## src/rtl/serial_cmp_pkg.sv

```systemverilog
// Shared types and helpers for the serial magnitude comparator.
package serial_cmp_pkg;

    typedef enum logic [1:0] {
        IDLE = 2'd0,
        RUN  = 2'd1,
        DONE = 2'd2
    } cmp_state_e;

    // Bits needed to hold any value in 0..value-1; used as clog2(N+1) for the digit counter.
    function automatic int clog2(input int value);
        int r;
        int v;
        r = 0;
        v = value - 1;
        while (v > 0) begin
            r++;
            v = v >> 1;
        end
        return (r == 0) ? 1 : r;
    endfunction

endpackage

```

## src/rtl/serial_magnitude_comparator_digit.sv

```systemverilog
// Combinational DIGIT-bit unsigned comparator (module mag_cmp_digit).
module mag_cmp_digit #(
    parameter int DIGIT = 2
) (
    input  logic [DIGIT-1:0] a,
    input  logic [DIGIT-1:0] b,
    output logic             gt,
    output logic             lt,
    output logic             eq
);

    assign gt = (a > b);
    assign lt = (a < b);
    assign eq = (a == b);

endmodule

```

## src/rtl/serial_magnitude_comparator.sv

```systemverilog
// Serial MSB-first magnitude comparator, DIGIT bits per cycle, signed or unsigned.
// Optional macro SERIAL_CMP_EARLY_TERM_EN: finish on the first unequal digit.
//
// state | meaning
// IDLE  | waiting for start, results held from the last compare
// RUN   | comparing one digit per cycle, busy high
// DONE  | one-cycle result-valid pulse; start here begins a new compare
module serial_magnitude_comparator
    import serial_cmp_pkg::*;
#(
    parameter int WIDTH = 16,
    parameter int DIGIT = 2
) (
    input  logic             clk,
    input  logic             rst_n,
    input  logic             start,
    input  logic             is_signed,
    input  logic [WIDTH-1:0] x,
    input  logic [WIDTH-1:0] y,
    output logic             busy,
    output logic             done,
    output logic             xgty,
    output logic             xlty,
    output logic             xeqy
);

    localparam int N  = WIDTH / DIGIT;
    localparam int CW = clog2(N + 1);
    localparam logic [WIDTH-1:0] MSB_MASK = WIDTH'(1) << (WIDTH - 1);

    cmp_state_e       state_q, state_d;
    logic [CW-1:0]    cnt_q, cnt_d;
    logic [WIDTH-1:0] xs_q, xs_d;
    logic [WIDTH-1:0] ys_q, ys_d;
    logic             xgty_q, xgty_d;
    logic             xlty_q, xlty_d;
    logic             xeqy_q, xeqy_d;

    logic dig_gt, dig_lt, dig_eq;
    logic accept, decided, last_dig, early_stop;

    mag_cmp_digit #(.DIGIT(DIGIT)) u_digit (
        .a  (xs_q[WIDTH-1 -: DIGIT]),
        .b  (ys_q[WIDTH-1 -: DIGIT]),
        .gt (dig_gt),
        .lt (dig_lt),
        .eq (dig_eq)
    );

    assign accept   = start && (state_q != RUN);
    assign decided  = xgty_q | xlty_q;
    assign last_dig = (cnt_q == CW'(1));

`ifdef SERIAL_CMP_EARLY_TERM_EN
    assign early_stop = !decided && !dig_eq;
`else
    assign early_stop = 1'b0;
`endif

    always_ff @(posedge clk or negedge rst_n) begin
        if (!rst_n) begin
            state_q <= IDLE;
        end else begin
            state_q <= state_d;
        end
    end

    always_comb begin
        state_d = state_q;
        case (state_q)
            IDLE:    if (start) state_d = RUN;
            RUN:     if (last_dig || early_stop) state_d = DONE;
            DONE:    state_d = start ? RUN : IDLE;
            default: state_d = IDLE;
        endcase
    end

    always_comb begin
        busy = (state_q == RUN);
        done = (state_q == DONE);
    end

    // Inverting both MSBs for signed operands lets the unsigned digit compare give the signed order.
    always_comb begin
        cnt_d  = cnt_q;
        xs_d   = xs_q;
        ys_d   = ys_q;
        xgty_d = xgty_q;
        xlty_d = xlty_q;
        xeqy_d = xeqy_q;
        if (accept) begin
            xs_d   = is_signed ? (x ^ MSB_MASK) : x;
            ys_d   = is_signed ? (y ^ MSB_MASK) : y;
            cnt_d  = CW'(N);
            xgty_d = 1'b0;
            xlty_d = 1'b0;
            xeqy_d = 1'b0;
        end else if (state_q == RUN) begin
            xs_d  = xs_q << DIGIT;
            ys_d  = ys_q << DIGIT;
            cnt_d = cnt_q - CW'(1);
            if (!decided) begin
                xgty_d = dig_gt;
                xlty_d = dig_lt;
                xeqy_d = last_dig && dig_eq;
            end
        end
    end

    always_ff @(posedge clk or negedge rst_n) begin
        if (!rst_n) begin
            cnt_q  <= '0;
            xs_q   <= '0;
            ys_q   <= '0;
            xgty_q <= 1'b0;
            xlty_q <= 1'b0;
            xeqy_q <= 1'b0;
        end else begin
            cnt_q  <= cnt_d;
            xs_q   <= xs_d;
            ys_q   <= ys_d;
            xgty_q <= xgty_d;
            xlty_q <= xlty_d;
            xeqy_q <= xeqy_d;
        end
    end

    assign xgty = xgty_q;
    assign xlty = xlty_q;
    assign xeqy = xeqy_q;

endmodule
```

## config.mk

```make
export PLATFORM = ihp-sg13g2
export DESIGN_NAME = serial_magnitude_comparator
export DESIGN_NICKNAME = d
export VERILOG_FILES = /design/src/rtl/serial_cmp_pkg.sv /design/src/rtl/serial_magnitude_comparator_digit.sv /design/src/rtl/serial_magnitude_comparator.sv
export SDC_FILE = /design/constraint.sdc
export NUM_CORES = 1
export LEC_CHECK = 0
export ABC_AREA = 1
export BUFFER_PORTS_ARGS = -buffer_cell sg13g2_buf_2
export CAP_MARGIN = 0
export CORE_ASPECT_RATIO = 0.75
export CORE_MARGIN = 25
export CORE_UTILIZATION = 35
export CTS_BUF_LIST = sg13g2_buf_4
export CTS_CLUSTER_SIZE = 7
export DETAILED_ROUTE_END_ITERATION = 16
export GPL_TIMING_DRIVEN = 0
export PLACE_DENSITY = 0.65
export SYNTH_ARGS = -nofsm -noshare
export SYNTH_HDL_FRONTEND = slang
export SYNTH_SLANG_ARGS = --single-unit
```

## constraint.sdc

```tcl
create_clock -name clk -period 2.55 [get_ports clk]
set_clock_uncertainty 0.05 [all_clocks]
set_input_delay 0.51 -clock clk [delete_from_list [all_inputs] [get_ports clk]]
set_output_delay 0.51 -clock clk [all_outputs]
set_load 0.05 [all_outputs]
```

* Yosys cells after proc, flatten, opt, wreduce, memory -nomap -nowiden
Index checks and enable logic that the tools add are counted.
** Word-level totals
- Register bits :: 41
- Input port bits :: 36
- Output and inout port bits :: 5
- Word-level logic and storage cells :: 48
** Cells by class
- Order comparisons :: 2
- $add $sub $neg :: 1
- Bitwise gates (word level) :: 3
- Mux-type cells :: 21
- Reduce and logical (&&, ||, !) cells :: 6
- Equality and inequality tests :: 8
** Operators by type and width (number)
- $mux W16 :: 6
- $mux W1 :: 10
- $mux W4 :: 2
- $pmux W2 S3 :: 1
- $eq A4 B1 Y1 const B :: 1
- $mux W2 :: 2
- $ne A2 B1 Y1 const B :: 2
- $ne A2 B2 Y1 const B :: 2
- $reduce_and A2 Y1 :: 2
- $sub A4 B1 Y4 const B :: 1
- $eq A2 B1 Y1 const B :: 1
- $eq A2 B2 Y1 :: 1
- $eq A2 B2 Y1 const B :: 1
- $gt A2 B2 Y1 :: 1
- $logic_and A1 B1 Y1 :: 2
- $logic_not A2 Y1 :: 1
- $lt A2 B2 Y1 :: 1
- $not A1 Y1 :: 2
- $reduce_bool A2 Y1 :: 1
- $or A1 B1 Y1 :: 1

* Depth between registers and ports, before layout
Gate-level depths: netlist of the first run.
- Depth after elaboration :: 5
- Mapped depth :: 7

* Hierarchy
Synthesis of the first run repeated with hierarchy kept, for this count alone.
** Second synthesis, totals
- Cell total of the unflattened synthesis :: 232
- Area, all modules :: 3714.1 sq um
** Modules (own cells, without submodules)
- serial_magnitude_comparator :: cells an instance 220, sequential area each 2008.5 sq um, area each 3607.0 sq um, times used 1
- mag_cmp_digit :: cells an instance 12, sequential area each 0.0 sq um, area each 107.0 sq um, times used 1

* Worst setup path after synthesis of the first run
OpenSTA, ideal clock, no wires.
- Path type :: flip-flop to output port
- Start point :: register state_q[0]
- End point :: output busy
- Cell stages (with the launch flop) :: 4
- Required time :: 1.990 ns
- Arrival :: 0.623 ns
- Buffers on the path :: 1
- Slack :: 1.367 ns
- Cells stage by stage :: dfrbpq_1 inv_1 nor2_2 buf_1
** Between the ends
- Word-level cells in the longest chain between the ends :: 1
** RTL lines
- start: declaration :: RTL line serial_magnitude_comparator.sv:31 : cmp_state_e state_q, state_d;
- start signal: assignment :: RTL line serial_magnitude_comparator.sv:64 : state_q <= state_d;
- $eq A2 B1 Y1 :: RTL line serial_magnitude_comparator.sv:79 : busy = (state_q == RUN);
- end: declaration :: RTL line serial_magnitude_comparator.sv:20 : output logic busy,
No other way between the ends.

* Worst setup path after layout of the first run
Ends and elaborated chain as after synthesis.

==> results of run 1 <==
[cell usage in the layout (no fill, tap or decap), drive strengths merged]
cell / count
o21ai: 5
buf: 75
dfrbpq: 41
a21o: 1
nor2b: 3
nor2: 14
nand3: 31
nand2: 112
xor2: 2
nand2b: 1
inv: 20
[where the power goes]
part | internal [uW] | switching (uW)
sequential | 1220 | 88.3
combinational | 212 | 333
clock | 138 | 153
[per-stage QoR]
stage / utilization / worst slack [ns] / power (uW) / hold slack (ns) / instances
2_1_floorplan: - / 1.37 / 1680 / 0.218 / 232
3_3_place_gp: 0.403 / 1.14 / 1820 / 0.229 / 272
3_5_place_dp: 0.416 / 1.01 / 1870 / 0.232 / 289
4_1_cts: 0.434 / 1.01 / 2170 / 0.245 / 305
5_1_grt: 0.434 / 0.917 / 2280 / 0.266 / 305
6_report: 0.434 / 1.04 / 2150 / 0.244 / 305
[final cells by class]
type | count | area, sq um | area share
inverter | 13 | 72.6 | 0.0175
buffer | 9 | 74.4 | 0.0180
sequential | 41 | 2010 | 0.486
multi-input combinational | 169 | 1330 | 0.321
clock inverter | 7 | 38.1 | 0.00921
timing repair buffer | 57 | 486 | 0.118
clock buffer | 9 | 131 | 0.0316
[routing by layer]
| layer | share of wire | vias to the layer above |
|---|---|---|
| Metal4 | 0.0056 | 0 |
| Metal1 | - | 896 |
| Metal5 | 0 | - |
| Metal3 | 0.52 | 18 |
| Metal2 | 0.48 | 711 |
[registers in the layout (all words and copies together), names as in the netlist]
name,count
state_q,2
cnt_q,4
xlty,1
xeqy,1
xgty,1
ys_q,16
xs_q,16
[cell families after synthesis]
kind of cell              count (synthesis)  share of synthesized area
DFF                                      41                      0.577
AOI/OAI and AO/OA                         6                     0.0167
xor gates and xnor gates                  2                    0.00834
and+or+nand+nor                         161                      0.356
buffers and inverters                    22                     0.0422
[critical path: stages (launching register included)]
cell and delay (ns):
dfrbpq_1 0.22, inv_1 0.05, nor2_2 0.14, buf_1 0.14
buf_2 0.16
[path summary, 6_finish.rpt]
path / slack, ns / startpoint / to
worst max-delay path: 1.04 / state_q[0]$_DFFE_PN0P_ / busy
worst min-delay path: 0.24 / ys_q[0]$_DFFE_PN0P_ / ys_q[0]$_DFFE_PN0P_
worst max register to register: 1.28 / state_q[1]$_DFFE_PN0P_ / xs_q[5]$_DFFE_PN0P_
worst min register to register: 0.24 / ys_q[0]$_DFFE_PN0P_ / ys_q[0]$_DFFE_PN0P_
max in group asynchronous: 1.35 / rst_n / xs_q[14]$_DFFE_PN0P_
min in group asynchronous: 0.54 / rst_n / ys_q[14]$_DFFE_PN0P_
==> summary.md, run 1 <==
The maximum fanout along the worst path came out at 7. The tools report the worst-skew pair later-pin latency as 0.23 ns. By area the synthesized netlist is led by dfrbpq_1 58%, nand2_1 23%, nand3_1 8.1%.

The largest net degree at the start of global routing is 9. Tap insertion was completed with 0 tapcells. Max-cap violations in this run came to 0.

0 antenna diodes ended up in the layout. For this design, the sink count on the clock tree is 41. The floorplan die height was 136 um; the count of hold buffers inserted by post-cts repair was 0. In the routed design, unresolved DRC markers number 0. TritonCTS built the clock tree.

The sum of negative setup slack is 0 ns, and the cell area after layout is 0.00414 sq mm. The run gives 0.00348 sq mm as the cell area after technology mapping. The portion of synthesized cell area occupied by the leading cell type is 0.577.

Setup violations remaining at the end of the flow were counted as 0. Power density over the cells: 519 mW/mm^2. The tools report the total overflow reported by the global router as 0.

Area growth from synthesis to layout: 18.8%. STA classifies the critical path startpoint as a flip-flop. The number of nets in the synthesized netlist is 268. At the end of the flow, the number of nets in the layout was 336. The max-fanout violation count is 0.

The die covers 0.0225 sq mm. For the pin with the worst max-slew slack, the measured transition is 0.238 ns. The layout has 624 filler cells. The detailed router put a total of 3320 um of wire on Metal2. The post-detailed-route count of antenna-violating nets was 0; the final worst-path cycle share was 0.592. The run gives 41 as the number of primary I/O pins. The number of detailed-route iterations in the first pass was 4; the depth of the most critical reg-to-reg path was 9. Synthesis handed over a netlist of 232 instances.

The worst hold-check path type is flip-flop to flip-flop. At the worst endpoint, the arrival time is 0.95 ns. The run gives 0.0971 as the Metal2 layer usage reported by global route. After synthesis the netlist holds a flip-flop and latch count of 41. Along the worst hold path, the cell count comes to 2. In this run the post-CTS setup repair buffer count came out at 0. The logs give 1,625 for the number of vias in the routed layout and 0.365 for the initial standard-cell utilization of the core.

The run finished with clean final reports. In this run the core area contains 22 standard-cell rows. Clock tree synthesis selected as its root buffer the cell buf_4. After global routing, the most crowded layer is Metal2. Once the clock tree was built, the resizer swapped 0 gates to a different size.

The run gives 0.0449 as the global router's overall resource usage. The HPWL after detailed placement is 5490 um. The global placer's final weighted congestion is 0.484, and the maximum clock path buffer count is 2.

The average vias per placed instance was 5.33; the total length of routed Metal4 wires was 39 um. For the global routing Metal3 resource utilization, the log shows 0.0835. Clock-pin slew was measured on the worst setup and hold paths at 0.04 ns.

In this run the static leakage power is 0.349 uW. The tools report the placeable core area as 0.00954 sq mm. The largest area contributor in the netlist was dfrbpq_1. The final-report max-slew violation count was 0.

The x dimension of the die was 165 um; the maximum operating frequency was 663 MHz. The run gives 0 as the number of hold violations in the final report. The maximum VDD drop is 7.24 mV. Setup repair after global routing left no endpoint under its margin.

The tools report the required time of the worst setup path as 1.99 ns. The logs give 3600 um for the Metal3 wire length and 9 for the number of CTS-inserted buffers. The number of global-route vias before repair is 1,761, and the global-route wire length before repair is 10,700 um.

The relative slew slack came out at 0.905. The fraction of final layout cells sized beyond drive strength 1 is 0.187. The port buffer count was 40. The type of the setup path with the least slack is flip-flop to output pin. By instance count, the leading cell after synthesis is nand2_1. The worst path in the final design needs a cycle of 1.51 ns, including I/O delays and setup. The number of antenna violations at the first check in global routing was 0; the number of levels the H-tree was split into was 3. The number of warnings printed during yosys synthesis is 1, and the aggregate routed wire length is 6960 um.

For this run, the leading register cell type out of synthesis is dfrbpq_1. The Metal4 usage is 0, and the number of design-rule violations left by the first detailed-router iteration is 89. For the register area share after synthesis, the log shows 0.577. STA classifies the critical path endpoint as an output pin. Counting distinct cell types in the post-synthesis netlist gives 14.

Summing all placed instances gives a cell area of 0.00397 sq mm. Averaged over all synthesized cells, the footprint is 15.0 sq um. After detailed routing, the average wire length per cell comes to 22.8 um. By count the netlist is led by 112 x nand2_1, 41 x dfrbpq_1, 31 x nand3_1.
Power figures use the tool's default switching activity.
==> run 2: changes to the inputs <==
clock period = 1.4 ns   (was 2.55 ns; I/O delays follow)
==> summary.md, run 2 (synthesis gave the netlist of run 1 again) <==
The library cells used most frequently in the layout, excluding fill and tap cells, are 112 x nand2_1, 45 x buf_2, 41 x dfrbpq_1. Max-cap violations in this run came to 0. The run gives 0.23 ns as the worst-skew pair later-pin latency. The floorplan die height was 136 um; the x dimension of the die was 165 um.

The well tap count was 0. In the routed layout, each cell is associated on average with a via count of 5.27. The instance area after placement was 0.00397 sq mm; the final worst-path cycle share was 0.906.

The setup path with the least slack is of type flip-flop to flip-flop. TritonCTS created 9 clock buffers. After detailed routing, the Metal4 layer carries 36 um of wire. The floorplan has 22 rows. Data arrives at the worst endpoint at 1.33 ns. The logs give 0 for the count of cells resized by post-cts repair and 0.0225 sq mm for the die area.

Counting cells, the worst reg-to-reg path comes to 9. The run finished with clean final reports. The tightest min-delay check is of the primary input to flip-flop type. Port buffer count: 40. The run gives 1,761 as the number of global-route vias before repair.

The repair_antennas step left the layout with diodes totalling 0. Max-fanout violation count: 0. Fraction of final layout cells sized beyond drive strength 1: 0.186. Type of element launching the critical path: a flip-flop. In this run the top signal layer used is Metal4. The global placer's final weighted congestion is 0.484, and the core utilization of the finished layout is 0.435. Detailed routing inserted a total of 1,617 vias. The tools report the sum of negative setup slack as 0 ns. The detailed-routing wirelength on Metal2 is 3340 um, and the maximum fanout along the worst path is 8.

The worst setup path is captured at a flip-flop. The global router's overall resource usage is 0.0449. Detailed routing placed a total of 3600 um of wire on Metal3. At the pin with the least slew margin, the transition time is 0.238 ns. Setup violations remaining at the end of the flow were counted as 0. The number of levels the H-tree was split into was 3.

Setup repair after global routing left no endpoint under its margin. The relative slew slack came out at 0.905. The maximum clock path buffer count came out at 2. TritonCTS built the clock tree. The tree built by TritonCTS fans out to 41 sinks.

The cell depth of the worst min-delay path is 3. At the worst endpoint, the required time is 1.47 ns. The core region is 0.00954 sq mm.

The first detailed-routing pass ran for 4 iterations. Clock-pin slew was measured on the worst setup and hold paths at 0.04 ns. Initial standard-cell utilization of the core: 0.365. The HPWL after detailed placement is 5490 um.

Clock tree synthesis selected as its root buffer the cell buf_4. The logs give 6980 um for the aggregate routed wire length and 0 for the final-report max-slew violation count. The post-layout total power was 3920 uW; the number of primary I/O pins was 41. For this run, the post-layout net count is 338.

Entering global routing, the biggest net connects 9 pins. After the first detailed-routing iteration, the DRC count stood at 77. The area growth from synthesis to layout came out at 19.2%.

The DRC violation count after routing was 0. The run gives 13.2 mV as the maximum VDD drop. The worst path needs 1.27 ns of the cycle, external delays included. The leakage power was 0.347 uW; the total overflow reported by the global router was 0.

The maximum operating frequency is 788 MHz, and the power density over the cells is 945 mW/mm^2. The logs give 0 for the number of hold violations in the final report and 0 for the number of antenna violations at the first check in global routing. The cell area after layout came out at 0.00415 sq mm. The largest registers in the layout are xs_q (16), ys_q (16), cnt_q (4). After detailed routing, the average wire length per cell comes to 22.7 um. Most common library cell in the layout ignoring fill and taps: nand2_1. For the global-route wire length before repair, the log shows 10,700 um.

Once detail routing completed, the nets flagged for antenna violations numbered 0.
-- run 2: worst max-delay path: stages (launching register included) --
cell and delay, ns:
dfrbpq_1 0.20, inv_1 0.05, nand2_1 0.06, nand2_1 0.09, inv_2 0.06, buf_1 0.17, buf_2 0.14, buf_1 0.19
nand2_1 0.10, nand3_1 0.05
-- run 2: path summary, 6_finish.rpt --
kind	startpoint	endpoint	slack, ns
max in group asynchronous	rst_n	ys_q[2]$_DFFE_PN0P_	0.43
min reg2reg	ys_q[0]$_DFFE_PN0P_	ys_q[0]$_DFFE_PN0P_	0.25
min in group asynchronous	rst_n	ys_q[14]$_DFFE_PN0P_	0.31
max reg2reg	state_q[1]$_DFFE_PN0P_	xs_q[5]$_DFFE_PN0P_	0.13
min	x[1]	xs_q[1]$_DFFE_PN0P_	0.17
max	state_q[1]$_DFFE_PN0P_	xs_q[5]$_DFFE_PN0P_	0.13
-- run 2: through the flow --
stage	hold WS [ns]	setup slack, ns	instances
after floorplan	0.218	0.447	232
after global placement	0.229	0.215	272
after detailed placement	0.232	0.0949	289
after CTS	0.157	0.0920	305
after global routing	0.152	0.00759	307
final	0.171	0.132	307
-- run 2: final cells by class --
type / instances / area (sq um)
multi-input cells: 169 / 1330
flip-flops and latches: 41 / 2010
fillers: 625 / 5390
clock buffers: 9 / 131
clock inverters: 7 / 38.1
plain buffers: 9 / 74.4
inverters: 13 / 72.6
repair buffers: 59 / 501
-- run 2: metal layers --
metal | track usage | vias up
Metal5 | 0 | -
Metal4 | 0 | 0
Metal3 | 0.0835 | 14
Metal2 | 0.0971 | 703
Metal1 | - | 900
-- run 2: power by group --
| group | total, uW | switching, uW | internal (uW) |
|---|---|---|---|
| Clock | 531 | 279 | 251 |
| Combinational | 1010 | 609 | 396 |
| Sequential | 2390 | 161 | 2230 |
| Total | 3920 | 1050 | 2870 |
-- run 2: what timing repair did --
item,CTS,global route
setup buffers,0,2
setup endpoints to repair,0,1
hold buffers,0,0
==> run 3: changes to the inputs <==
REMOVE_ABC_BUFFERS = 1   (was unset)
==> summary.md, run 3 (synthesis gave the netlist of run 1 again) <==
VDD sags by at most 21.6 mV. TritonCTS built the clock tree. After routing, the total negative slack on setup checks comes to 0 ns. The x dimension of the die was 165 um; the detailed-routing wirelength on Metal2 was 3210 um. The worst setup path is launched from a flip-flop. The count of nets left with antenna violations once routing finished came out at 0. The first global-routing pass estimated 10,600 um of wire. The die covers 0.0225 sq mm. For this run the aggregate overflow at the end of global routing stands at 0. Depth of the most critical reg-to-reg path: 9. Dividing the detail-routed wire length by the instance count gives 22.8 um. Clock tree synthesis selected as its root buffer the cell buf_4. The master of the slowest instance on the critical path was dfrbpq_1. The tools report the final-report max-slew violation count as 0.

The critical path buffer and inverter count was 3; the aggregate routed wire length was 6870 um. The tools report the clock sink count as 41. The power density over the cells came out at 949 mW/mm^2.

The run gives 1,585 as the number of vias in the routed layout. Fraction of final layout cells sized beyond drive strength 1: 0.209. From bottom edge to top edge, the die measures 136 um. Clock latency on the worst-skew pair, taken at its later pin, is 0.23 ns. The most used cell along the critical path is buf_2.

Data on the critical path arrives at its endpoint at 0.90 ns. The floorplan has 22 rows. The maximum fanout along the worst path was 8; the required time of the worst setup path was 1.07 ns.

The worst setup path is of the flip-flop to output pin kind. Leaving out fill and tap cells, the most frequent cells in the layout are 111 x nand2_1, 50 x buf_2, 41 x dfrbpq_1. Once layout is complete, the cells apart from fillers number 301. In this design, the stage delay of the slowest critical-path cell is 0.21 ns. At the pin with the least slew margin, the transition time is 0.242 ns.

The largest registers in the layout are xs_q (16), ys_q (16), cnt_q (4). The repair_antennas step left the layout with diodes totalling 0. At the end of routability-driven placement, the weighted congestion stood at 0.492.

During placement, the flow inserted port buffers numbering 40. Traced cell by cell, the critical path runs through inv_1 > nor2_2 > buf_2 > buf_2. For this run, design rule violations remaining after detail routing come to 0. The number of global-route vias before repair was 1,762; the clock edge transition at the registers on the reported setup and hold paths was 0.05 ns. Max-cap violations in this run came to 0. For the global router's overall resource usage, the log shows 0.0436.

The clock tree synthesis step divided the H-tree into 3 levels. Setup violations remaining at the end of the flow were counted as 0. For the well tap count, the log shows 0. Using the TritonRoute via totals, the vias-per-cell ratio works out to 5.27.

The routed design uses 23 um of Metal4 wire. Summed over all cells, the static leakage comes to 0.351 uW. The critical path runs through a total of 4 cells.

Clock tree synthesis inserted a total of 9 buffers. Max-fanout violation count: 0. Derived from the worst setup path, the maximum achievable clock frequency is 816 MHz. The final worst-path cycle share is 0.875, and the placeable core area is 0.00954 sq mm. The flow ran to the end, and the final reports show no timing, DRC or antenna violations. Setup repair after global routing left no endpoint under its margin. Once placement completed, the tool counted placed cells totaling 285. Most common library cell in the layout ignoring fill and taps: nand2_1. The layout net count was 332; the shortest clock period the worst path allows after layout was 1.23 ns.

Detailed placement finished with a half-perimeter wire length of 5350 um. The critical path's top delay family was buffers and inverters. Startpoint of the lowest-slack register-to-register path: state_q[0]$_DFFE_PN0P_.

The tools report the number of hold violations in the final report as 0. The count of hold buffers inserted by post-cts repair was 0. In this run the worst hold path is classified as primary input to flip-flop. The first TritonRoute pass finished after 6 iterations.

Counting instances, the worst hold path has a depth of 3. The initial standard-cell utilization of the core was 0.365. Area growth from synthesis to layout: 18.3%. The timing startpoint of the critical path was state_q[0]$_DFFE_PN0P_. The relative slew slack is 0.904.

Entering global routing, the biggest net connects 9 pins. Pin placement for this block handled 41 I/O pins. The logs give 0.432 for the core utilization of the finished layout and 0 for the number of antenna violations at the first check in global routing. The detailed router used layers up to and including Metal4. The maximum clock path buffer count was 2. The startpoint of the lowest-slack hold path was x[0].

The first routing iteration left 67 violations. The Metal3 wire length was 3630 um. STA classifies the critical path endpoint as an output pin.
## run 3: cell count changes in the layout (fill, tap and decap cells not counted), sizes merged
| cell | before | now |
|---|---|---|
| buf | 77 | 71 |
## run 3: metrics by stage
step	instance area (sq um)	worst slack [ns]	hold WS, ns	power (uW)
5_1_grt	4120	0.0571	0.153	4140
6_report	4120	0.174	0.171	3910
3_5_place_dp	3930	-0.0729	0.233	3370
4_1_cts	4110	-0.0354	0.164	3920
2_1_floorplan	3410	-0.0127	0.218	3010
3_3_place_gp	3770	-0.265	0.228	3270
## run 3: cell type report
type                       count  area, sq um
multi-input combinational    169         1330
timing repair buffer          62          541
sequential                    41         2010
clock inverter                 7         38.1
inverter                      13         72.6
clock buffer                   9          131
fill                         623         5420
## run 3: worst min-delay path, stage by stage
cell and delay (ns):
buf_2 0.06, inv_1 0.03, o21ai_1 0.05
## run 3: layer usage
layer / track usage / vias up
Metal1: - / 890
Metal2: 0.0928 / 691
Metal5: 0 / -
Metal3: 0.0826 / 4
Metal4: 0 / 0
## run 3: power by group
group / switching, uW / total (uW) / internal, uW
Clock: 278 / 530 / 251
Combinational: 606 / 999 / 393
Sequential: 155 / 2380 / 2230
Total: 1040 / 3910 / 2870
## run 3: final timing paths
check | slack (ns) | to
max reg2reg | 0.18 | xs_q[3]$_DFFE_PN0P_
max | 0.17 | busy
max in group asynchronous | 0.58 | xs_q[11]$_DFFE_PN0P_
min in group asynchronous | 0.36 | ys_q[15]$_DFFE_PN0P_
min reg2reg | 0.25 | xs_q[0]$_DFFE_PN0P_
min | 0.17 | xs_q[0]$_DFFE_PN0P_
## run 3: timing repair
| item | 4_1_cts | 5_1_grt |
|---|---|---|
| setup buffers | 0 | 1 |
| pin swaps | 0 | 1 |
| resized for setup | 5 | 6 |
| setup endpoints to repair | 18 | 19 |
